===== src/rtl/sc_input_debounce2_if.sv =====
// Raw and conditioned signal bundle between the board inputs and the NOR gate stage.
// The master drives the raw inputs; the slave (the debouncer) drives the clean levels and pulses.
interface sc_input_debounce2_if;
  logic SC_InputDebounce2_a_InRaw;
  logic SC_InputDebounce2_b_InRaw;
  logic SC_InputDebounce2_a_Out;
  logic SC_InputDebounce2_b_Out;
  logic SC_InputDebounce2_aChange_Out;
  logic SC_InputDebounce2_bChange_Out;

  modport master (
    output SC_InputDebounce2_a_InRaw,
    output SC_InputDebounce2_b_InRaw,
    input  SC_InputDebounce2_a_Out,
    input  SC_InputDebounce2_b_Out,
    input  SC_InputDebounce2_aChange_Out,
    input  SC_InputDebounce2_bChange_Out
  );

  modport slave (
    input  SC_InputDebounce2_a_InRaw,
    input  SC_InputDebounce2_b_InRaw,
    output SC_InputDebounce2_a_Out,
    output SC_InputDebounce2_b_Out,
    output SC_InputDebounce2_aChange_Out,
    output SC_InputDebounce2_bChange_Out
  );
endinterface


===== src/rtl/sc_input_debounce2.sv =====
// Two-channel synchronizer + debouncer feeding the NOR gate stage.
// Each channel: two-flop synchronizer, STABLE/COUNTING FSM, registered level and change pulse.
module sc_input_debounce2 #(
  parameter int unsigned DEBOUNCE_CYCLES = 250000,
  parameter int unsigned CNT_WIDTH       = 18
) (
  input logic                 SC_InputDebounce2_CLOCK_50,
  input logic                 SC_InputDebounce2_RESET_InLow,
  sc_input_debounce2_if.slave bus
);
  localparam logic [CNT_WIDTH-1:0] CNT_LAST = CNT_WIDTH'(DEBOUNCE_CYCLES - 1);
  localparam logic [CNT_WIDTH-1:0] CNT_ONE  = CNT_WIDTH'(1);

  typedef enum logic {STABLE, COUNTING} state_t;

  logic [1:0] rawIn;
  assign rawIn = {bus.SC_InputDebounce2_b_InRaw, bus.SC_InputDebounce2_a_InRaw};

  for (genvar ch = 0; ch < 2; ch++) begin : gChan
    logic                 sync1;
    logic                 sync2;
    logic                 outQ;
    logic                 changeQ;
    state_t               state;
    logic [CNT_WIDTH-1:0] cnt;

    // Only sync2 feeds the FSM; sync1 may go metastable.
    always_ff @(posedge SC_InputDebounce2_CLOCK_50 or negedge SC_InputDebounce2_RESET_InLow) begin
      if (!SC_InputDebounce2_RESET_InLow) begin
        sync1   <= 1'b0;
        sync2   <= 1'b0;
        outQ    <= 1'b0;
        changeQ <= 1'b0;
        state   <= STABLE;
        cnt     <= '0;
      end else begin
        sync1   <= rawIn[ch];
        sync2   <= sync1;
        changeQ <= 1'b0;
        case (state)
          STABLE: begin
            cnt <= '0;
            if (sync2 != outQ) begin
              if (DEBOUNCE_CYCLES == 1) begin
                outQ    <= sync2;
                changeQ <= 1'b1;
              end else begin
                state <= COUNTING;
                cnt   <= CNT_ONE;
              end
            end
          end
          COUNTING: begin
            if (sync2 == outQ) begin
              state <= STABLE;
              cnt   <= '0;
            end else if (cnt == CNT_LAST) begin
              outQ    <= sync2;
              changeQ <= 1'b1;
              cnt     <= '0;
              state   <= STABLE;
            end else begin
              cnt <= cnt + CNT_ONE;
            end
          end
          default: begin
            state <= STABLE;
            cnt   <= '0;
          end
        endcase
      end
    end
  end

  assign bus.SC_InputDebounce2_a_Out       = gChan[0].outQ;
  assign bus.SC_InputDebounce2_b_Out       = gChan[1].outQ;
  assign bus.SC_InputDebounce2_aChange_Out = gChan[0].changeQ;
  assign bus.SC_InputDebounce2_bChange_Out = gChan[1].changeQ;
endmodule


===== src/flat_wrapper.sv =====
// flat-port wrapper written by rule: the top's interface ports become plain ports
module sc_input_debounce2_flat 
#(
  parameter int unsigned DEBOUNCE_CYCLES = 250000,
  parameter int unsigned CNT_WIDTH       = 18
)
  (SC_InputDebounce2_CLOCK_50, SC_InputDebounce2_RESET_InLow, bus_SC_InputDebounce2_a_InRaw, bus_SC_InputDebounce2_b_InRaw, bus_SC_InputDebounce2_a_Out, bus_SC_InputDebounce2_b_Out, bus_SC_InputDebounce2_aChange_Out, bus_SC_InputDebounce2_bChange_Out);
  sc_input_debounce2_if bus_i ();
  input logic SC_InputDebounce2_CLOCK_50;
  input logic SC_InputDebounce2_RESET_InLow;
  input wire logic [$bits(bus_i.SC_InputDebounce2_a_InRaw)-1:0] bus_SC_InputDebounce2_a_InRaw;
  input wire logic [$bits(bus_i.SC_InputDebounce2_b_InRaw)-1:0] bus_SC_InputDebounce2_b_InRaw;
  output wire logic [$bits(bus_i.SC_InputDebounce2_a_Out)-1:0] bus_SC_InputDebounce2_a_Out;
  output wire logic [$bits(bus_i.SC_InputDebounce2_b_Out)-1:0] bus_SC_InputDebounce2_b_Out;
  output wire logic [$bits(bus_i.SC_InputDebounce2_aChange_Out)-1:0] bus_SC_InputDebounce2_aChange_Out;
  output wire logic [$bits(bus_i.SC_InputDebounce2_bChange_Out)-1:0] bus_SC_InputDebounce2_bChange_Out;
  assign bus_i.SC_InputDebounce2_a_InRaw = bus_SC_InputDebounce2_a_InRaw;
  assign bus_i.SC_InputDebounce2_b_InRaw = bus_SC_InputDebounce2_b_InRaw;
  assign bus_SC_InputDebounce2_a_Out = bus_i.SC_InputDebounce2_a_Out;
  assign bus_SC_InputDebounce2_b_Out = bus_i.SC_InputDebounce2_b_Out;
  assign bus_SC_InputDebounce2_aChange_Out = bus_i.SC_InputDebounce2_aChange_Out;
  assign bus_SC_InputDebounce2_bChange_Out = bus_i.SC_InputDebounce2_bChange_Out;
  sc_input_debounce2 #(.DEBOUNCE_CYCLES(DEBOUNCE_CYCLES), .CNT_WIDTH(CNT_WIDTH)) u_core (.SC_InputDebounce2_CLOCK_50(SC_InputDebounce2_CLOCK_50), .SC_InputDebounce2_RESET_InLow(SC_InputDebounce2_RESET_InLow), .bus(bus_i));
endmodule

===== config.mk =====
export PLATFORM = ihp-sg13g2
export DESIGN_NAME = sc_input_debounce2_flat
export DESIGN_NICKNAME = d
export VERILOG_FILES = /design/src/rtl/sc_input_debounce2_if.sv /design/src/rtl/sc_input_debounce2.sv /design/src/flat_wrapper.sv
export SDC_FILE = /design/constraint.sdc
export NUM_CORES = 1
export LEC_CHECK = 0
export ABC_AREA = 1
export BUFFER_PORTS_ARGS = -buffer_cell sg13g2_buf_2
export CORE_MARGIN = 24
export CORE_UTILIZATION = 59
export CTS_CLUSTER_SIZE = 4
export DETAILED_ROUTE_END_ITERATION = 7
export PLACE_DENSITY = 0.86
export SYNTH_ARGS = -nofsm -noshare
export SYNTH_HDL_FRONTEND = slang
export SYNTH_SLANG_ARGS = --single-unit

===== constraint.sdc =====
create_clock -name SC_InputDebounce2_CLOCK_50 -period 1.85 [get_ports SC_InputDebounce2_CLOCK_50]
set_input_delay 0.0925 -clock SC_InputDebounce2_CLOCK_50 [delete_from_list [all_inputs] [get_ports SC_InputDebounce2_CLOCK_50]]
set_output_delay 0.0925 -clock SC_InputDebounce2_CLOCK_50 [all_outputs]
set_load 0.05 [all_outputs]

* Word level (Yosys, flattened, before mapping)
Index checks and enable logic that the tools add are counted.
Cells by class: add/sub/neg operators 2, eq/ne operators 6, mux-type cells 22, bitwise logic cells 4, reductions and logical operators 2
Operator list (count):
- 2-to-1 mux 18 bit | 4
- one-hot mux 18 bit (2 select lines) | 2
- adder 18 x 1 -> 18 bit (second input constant) | 2
- == test 18 bit (second input constant) | 2
- 2-to-1 mux 1 bit | 14
- AND reduction 3 bit | 2
- NOT 1 bit | 4
- one-hot mux 1 bit (2 select lines) | 2
- == test 1 bit | 2
- inequality test 1 bit | 2
Storage, ports and cells: bits in registers 46, input port bits 4, output and inout port bits 4

* Logic depth before layout (Yosys ltp)
Gate-level depths: netlist (run 1).
word-level depth 4, gate-level depth with buffers 13, depth with buffers taken out 13

* Worst setup path before layout (run 1)
Ideal clock, no wire load.
kind register to register, start register u_core.gChan[1].cnt[0], end register u_core.gChan[1].cnt[17], setup time 0.119 ns, arrival time 1.299 ns, data required time 1.731 ns, setup slack 0.432 ns, stages on the path, launching flop included 10, path buffers 0, cell sequence dfrbpq_1 -> nand2_2 -> nor3_2 -> nand4_1 -> nor3_2 -> nand4_1 -> nor3_2 -> nand3_1 -> nand2b_2 -> nor2b_2
On the way: cells in the longest elaborated chain, start to end 4, elaborated cells on any way between the ends 5, classes of those cells add/sub (1); eq/ne (1); mux (3)
RTL lines:
- start: declaration | RTL line sc_input_debounce2.sv:25 | logic [CNT_WIDTH-1:0] cnt;
- start signal: assignment | RTL line sc_input_debounce2.sv:63 | cnt <= cnt + CNT_ONE;
- adder 18 x 1 -> 18 bit / == test 18 bit (equally long branches) | RTL line sc_input_debounce2.sv:63, sc_input_debounce2.sv:57
- 2-to-1 mux 18 bit (*) | RTL line sc_input_debounce2.sv:57 | end else if (cnt == CNT_LAST) begin
- 2-to-1 mux 18 bit (*) | RTL line sc_input_debounce2.sv:54 | if (sync2 == outQ) begin
- one-hot mux 18 bit (2 select lines) (*) | RTL line sc_input_debounce2.sv:40 | case (state)
Mark *: on every way between the ends. The rest lies on a longest branch, timed or not. A chain may end at the register's enable or synchronous reset.

* Final worst setup path (run 1)
Ends and elaborated chain as after synthesis.

==> impl_metrics.py, run 1 <==
metrics = {
    "yosys": {
        "synth_area_leaders": "dfrbpq_1 61%, nor2_1 9.0%, nor3_1 7.8%",
        "yosys_warnings": 1,
        "yosysSeqAreaShare_pct": 60.82,
        "syn_inst": 217,
        "synth_top_area_cell": "dfrbpq_1",
        "ys_types": 22,
        "synth.avg_cell_area_sq_um": 17.07,
        "netlist.area_leader.share_pct": 60.82,
        "synth_nets": 221,
        "synth-seq-cells": 46,
        "synth_area_sq_mm": 0.003705,
    },
    "pwr": {
        "seqPwrFrac_pct": 76.1,
        "clockPowerShare_pct": 21.5,
        "p_per_area_mw_per_mm2": 445.4,
        "p_leak_nw": 146.4,
        "ir_worst_vdd_v": 0.003025,
        "swShare_pct": 13.35,
        "comb_power_share_pct": 2.4,
        "p_switching_mw": 0.2384,
        "p_int_mw": 1.547,
    },
    "drt": {
        "routed_via_density": 5.996,
        "wl_per_cell_microns": 19.89,
        "drt_iter0_drc": 93,
        "firstDrtPassIters": 4,
        "ant_nets": 0,
        "num_vias": 1475,
        "drt_wl_total_mm": 4.893,
        "route.detailed.drc": 0,
    },
    "global_route": {
        "antenna_found_initial": 0,
        "grt_overflow": 0,
        "grt_first_pass_wirelength_mm": 7.927,
        "gr-usage-all-layers_pct": 4.401,
        "grt_max_degree": 9,
        "first_global_vias": 1456,
    },
    "worst_setup_path": {
        "endpoint_kind": "flop",
        "cp_data_required_time_ns": 1.96,
        "critPathLaunchType": "flop",
        "crit_fanout": 6,
        "crit_type": "flop to flop",
        "arrival_ns": 1.77,
    },
    "timing": {
        "finalClockSkew_ns": 0.005238,
        "post-route-min-period_ns": 1.654,
        "hold_viol_final": 0,
        "hold_ws_ns": 0.09606,
        "slew_violations": 0,
        "setup_viol": 0,
        "worst_pin_slew_ns": 0.2311,
        "fin_setup_tns_ns": 0,
        "drv_fanout": 0,
        "timing.fmax_mhz": 604.5,
        "rsz0062_at_grt": "no",
        "final.period_utilization_pct": 89.42,
        "fin_ws_ns": 0.1957,
        "slew_headroom_pct": 90.78,
    },
    "layout": {
        "drive_gt1_share_pct": 12.20,
        "final_cell_mix": "46 x nor2_1, 46 x dfrbpq_1, 35 x inv_1",
        "n_antenna_cell": 0,
        "design_area_sq_mm": 0.004010,
        "area.growth.synth_to_final_pct": 8.227,
        "nNetsFinal": 250,
    },
    "clocking": {
        "clockBufferDepth": 2,
        "htree_levels": 3,
        "cts_tree": "done",
        "cts_resized": 0,
        "root_buffer": "buf_4",
        "clk_pin_slew_ns": 0.04,
        "cts_sinks": 46,
        "clk_latency_ns": 0.23,
        "cts_buffers": 9,
    },
    "placement": {
        "routabilityCongestion": 0.4807,
        "port_buffers": 7,
        "placed_area_sq_mm": 0.003827,
        "place_ws_ns": 0.1646,
        "dp_hpwl_mm": 3.721,
    },
    "floorplan": {
        "fp.dieH_microns": 127.2,
        "rows": 20,
        "die-area_sq_mm": 0.01619,
        "fp.dieW_microns": 127.2,
        "io-pin-count": 8,
        "core-area_sq_mm": 0.005988,
        "start_util_pct": 61.88,
        "tap_cells": 0,
    },
    "run_status": {
        "status": "completed",
    },
    "run": {
        "cap_viol_max_count": 0,
    },
    "worst_hold_path": {
        "min_path_type": "input pin to asynchronous set/reset pin",
    },
}
-- critical path: stages (launching register included) --
cell and delay (ns):
dfrbpq_1 0.21, nand2_2 0.08, nor3_2 0.18, nand4_1 0.22, nor3_2 0.18, nand4_1 0.14
buf_2 0.12, nor3_2 0.13, nand3_1 0.15, nand2b_2 0.05, nor2b_2 0.09
-- state kept, by name (all words and copies together), names as in the netlist --
register	count
u_core.gChan.sync2	2
u_core.gChan.state	2
u_core.bus.SC_InputDebounce2_aChange_Out	1
u_core.gChan.cnt	36
u_core.bus.SC_InputDebounce2_a_Out	1
u_core.bus.SC_InputDebounce2_bChange_Out	1
u_core.gChan.sync1	2
u_core.bus.SC_InputDebounce2_b_Out	1
-- synthesized netlist by cell type --
library cell  number
a21oi_1            2
buf_1              1
dfrbpq_1          46
inv_1             33
mux2_1             2
nand2_1           14
nand2_2            3
nand2b_1           3
nand2b_2           2
nand3_1            2
nand4_1            7
nor2_1            46
nor2_2             1
nor2b_1            5
nor2b_2            1
nor3_1            32
nor3_2             6
nor4_1             4
o21ai_1            2
or4_1              1
xnor2_1            1
xor2_1             3
-- logic make-up after synthesis --
group / count (synthesis) / synth area share, %
compound gates: 4 / 0.9794
xor+xnor: 4 / 1.567
buf+inv: 34 / 5.044
flops: 46 / 60.82
mux: 2 / 0.9794
simple gates: 127 / 30.61
-- worst paths after layout --
| check | cells after the start | to | start | slack [ns] |
|---|---|---|---|---|
| setup / recovery | 10 | u_core.gChan[1].cnt[17] | u_core.gChan[1].cnt[0] | 0.20 |
| max in group asynchronous | 3 | u_core.gChan[1].sync2 | SC_InputDebounce2_RESET_InLow | 1.23 |
| min in group SC_InputDebounce2_CLOCK_50 | 0 | u_core.gChan[1].sync2 | u_core.gChan[1].sync1 | 0.21 |
| hold reg to reg | 0 | u_core.gChan[1].sync2 | u_core.gChan[1].sync1 | 0.21 |
| hold / removal | 1 | u_core.gChan[0].sync1 | SC_InputDebounce2_RESET_InLow | 0.1 |
| setup reg to reg | 10 | u_core.gChan[1].cnt[17] | u_core.gChan[1].cnt[0] | 0.20 |
-- through the flow --
| step | util, % | power (mW) | std cells |
|---|---|---|---|
| after floorplan | - | 1.392 | 217 |
| after global placement | 63.91 | 1.414 | 232 |
| after detailed placement | 63.91 | 1.416 | 232 |
| after CTS | 66.82 | 1.795 | 245 |
| after global routing | 66.97 | 1.832 | 246 |
| final | 66.97 | 1.786 | 246 |
-- power by group through the flow --
stage,Sequential [mW],Combinational (mW),Clock (mW)
finish,1.36,0.0428,0.384
global route,1.36,0.0483,0.426
global placement,1.37,0.0390,0
detailed placement,1.38,0.0398,0
CTS,1.36,0.0429,0.394
floorplan,1.37,0.0173,0
-- final cells by class --
cell class	count	area, sq um
clock inverter	2	10.89
multi-input combinational	137	1265
clock buffer	9	130.6
sequential	46	2253
timing repair buffer	19	170.6
inverter	33	179.6
fill	261	1978
-- repair_timing --
action                                  in CTS  in global routing
hold buffers                                 2                  0
setup buffers                                0                  1
hold endpoints to repair                     2                  0
endpoints found under the setup margin       0                  1
-- metal layers --
layer	part of all wire (%)	wire length [microns]	up-vias	track usage [%]
Metal1	-	-	798	-
Metal2	60	2923	661	11.69
Metal3	39	1903	16	6.516
Metal4	1.3	66	0	0
Metal5	0	0	-	0
(Power assumes the default switching activity.)
==> run 2: changes to the inputs <==
--- a/config.mk
+++ b/config.mk
@@ -12,6 +12,7 @@
 export CTS_CLUSTER_SIZE = 4
 export DETAILED_ROUTE_END_ITERATION = 7
 export PLACE_DENSITY = 0.86
+export SLEW_MARGIN = 20
 export SYNTH_ARGS = -nofsm -noshare
 export SYNTH_HDL_FRONTEND = slang
 export SYNTH_SLANG_ARGS = --single-unit
==> constraint.sdc (replaced) <==
create_clock -name SC_InputDebounce2_CLOCK_50 -period 1.9 [get_ports SC_InputDebounce2_CLOCK_50]
set_input_delay 0.095 -clock SC_InputDebounce2_CLOCK_50 [delete_from_list [all_inputs] [get_ports SC_InputDebounce2_CLOCK_50]]
set_output_delay 0.095 -clock SC_InputDebounce2_CLOCK_50 [all_outputs]
set_load 0.05 [all_outputs]
==> impl_metrics.py, run 2 (synthesis gave the netlist of run 1 again) <==
metrics = {
    "run_status": {
        "status": "completed",
    },
    "global_route": {
        "grt_overflow": 0,
        "grt_first_pass_wirelength_mm": 7.927,
        "first_global_vias": 1456,
        "antenna_found_initial": 0,
        "gr-usage-all-layers_pct": 4.401,
        "grt_max_degree": 9,
    },
    "worst_setup_path": {
        "cp_slowest_cell": "nand4_1",
        "arrival_ns": 1.81,
        "crit_type": "flop to flop",
        "crit_fanout": 6,
        "cp_slowest_stage_delay_ns": 0.25,
        "endpoint_kind": "flop",
        "cp_common_cell": "nor3_2",
        "cp_data_required_time_ns": 2.01,
        "path_cells": "nand2_2, nor3_2, nand4_1, nor3_2, nand4_1, nor3_2, nand3_1, nand2b_2, nor2b_2",
        "critPathLaunchType": "flop",
    },
    "clocking": {
        "htree_levels": 3,
        "root_buffer": "buf_4",
        "cts_sinks": 46,
        "cts_setup_buffers": 0,
        "cts_buffers": 9,
        "clockBufferDepth": 2,
        "clk_pin_slew_ns": 0.04,
        "cts_tree": "done",
        "cts_resized": 0,
        "clk_latency_ns": 0.23,
        "cts_hold_buf": 2,
    },
    "placement": {
        "place_ws_ns": 0.2146,
        "placed_area_sq_mm": 0.003827,
        "dp_hpwl_mm": 3.721,
        "routabilityCongestion": 0.4807,
        "port_buffers": 7,
    },
    "drt": {
        "route.detailed.drc": 0,
        "num_vias": 1471,
        "routed_via_density": 6.004,
        "ant_nets": 0,
        "drt_iter0_drc": 88,
        "drt_wl_total_mm": 4.860,
        "firstDrtPassIters": 4,
        "wl_per_cell_microns": 19.84,
    },
    "floorplan": {
        "fp.dieW_microns": 127.2,
        "start_util_pct": 61.88,
        "rows": 20,
        "fp.dieH_microns": 127.2,
        "io-pin-count": 8,
        "core-area_sq_mm": 0.005988,
        "tap_cells": 0,
        "die-area_sq_mm": 0.01619,
    },
    "pwr": {
        "p_leak_nw": 147.0,
        "ir_worst_vdd_v": 0.002945,
        "p_per_area_mw_per_mm2": 434.3,
    },
    "layout": {
        "regMostFlops": "u_core.gChan.cnt",
        "final_util_pct": 66.82,
        "n_antenna_cell": 0,
        "area.growth.synth_to_final_pct": 7.982,
        "num-fill-cells": 261,
        "final_cell_mix": "46 x nor2_1, 46 x dfrbpq_1, 35 x inv_1",
        "drive_gt1_share_pct": 11.84,
        "design_area_sq_mm": 0.004001,
        "largest_reg_flops": 36,
        "nNetsFinal": 249,
    },
    "run": {
        "cap_viol_max_count": 0,
    },
    "timing": {
        "setup_viol": 0,
        "fin_setup_tns_ns": 0,
        "slew_violations": 0,
        "finalClockSkew_ns": 0.005304,
        "hold_viol_final": 0,
        "timing.fmax_mhz": 588.1,
        "fin_ws_ns": 0.1995,
        "worst_pin_slew_ns": 0.2335,
        "rsz0062_at_grt": "no",
        "slew_headroom_pct": 90.69,
        "post-route-min-period_ns": 1.701,
        "final.period_utilization_pct": 89.50,
        "drv_fanout": 0,
    },
    "worst_hold_path": {
        "min_path_type": "input pin to asynchronous set/reset pin",
    },
}
## run 2: cell count changes in the layout (fill, tap and decap cells not counted), sizes merged
| cell | before | now |
|---|---|---|
| buf | 26 | 25 |
## run 2: worst paths after layout
check,from,end,slack (ns),cells after the start
max in group asynchronous,SC_InputDebounce2_RESET_InLow,u_core.gChan[1].sync2,1.27,3
setup reg to reg,u_core.gChan[1].cnt[0],u_core.gChan[1].cnt[17],0.20,9
min in group SC_InputDebounce2_CLOCK_50,u_core.gChan[1].sync1,u_core.gChan[1].sync2,0.21,0
setup / recovery,u_core.gChan[1].cnt[0],u_core.gChan[1].cnt[17],0.20,9
hold / removal,SC_InputDebounce2_RESET_InLow,u_core.gChan[0].sync1,0.10,1
hold reg to reg,u_core.gChan[1].sync1,u_core.gChan[1].sync2,0.21,0
## run 2: critical path, delay by kind of cell, from the launching register on
kind / cells / cell delay [ns]
flops: 1 / 0.21
simple gates: 9 / 1.38
## run 2: stage by stage
stage / instances / power [mW] / hold slack, ns
2_1_floorplan: 217 / 1.356 / 0.1272
3_3_place_gp: 232 / 1.377 / 0.1859
3_5_place_dp: 232 / 1.378 / 0.1867
4_1_cts: 245 / 1.748 / 0.09347
5_1_grt: 245 / 1.784 / 0.08801
6_report: 245 / 1.738 / 0.1015
## run 2: area by class of cell
class / count / area, sq um / area share [%]
Timing Repair Buffer: 18 / 161.5 / 4.036
Multi-Input combinational cell: 137 / 1265 / 31.61
Clock inverter: 2 / 10.89 / 0.2721
Inverter: 33 / 179.6 / 4.490
Clock buffer: 9 / 130.6 / 3.265
Sequential cell: 46 / 2253 / 56.33
## run 2: metal layers
metal | wire length, microns | global-route usage, % | vias up | part of all wire (%)
Metal2 | 2879 | 11.69 | 654 | 59
Metal3 | 1868 | 6.516 | 20 | 38
Metal4 | 92 | 0 | 2 | 1.9
Metal1 | - | - | 795 | -
Metal5 | 19 | 0 | - | 0.39
## run 2: power breakdown
part | internal (mW) | total, mW | switching [mW]
registers | 1.32 | 1.32 | 0.00587
logic | 0.0127 | 0.0417 | 0.0290
clock network | 0.177 | 0.373 | 0.196
total | 1.51 | 1.74 | 0.231
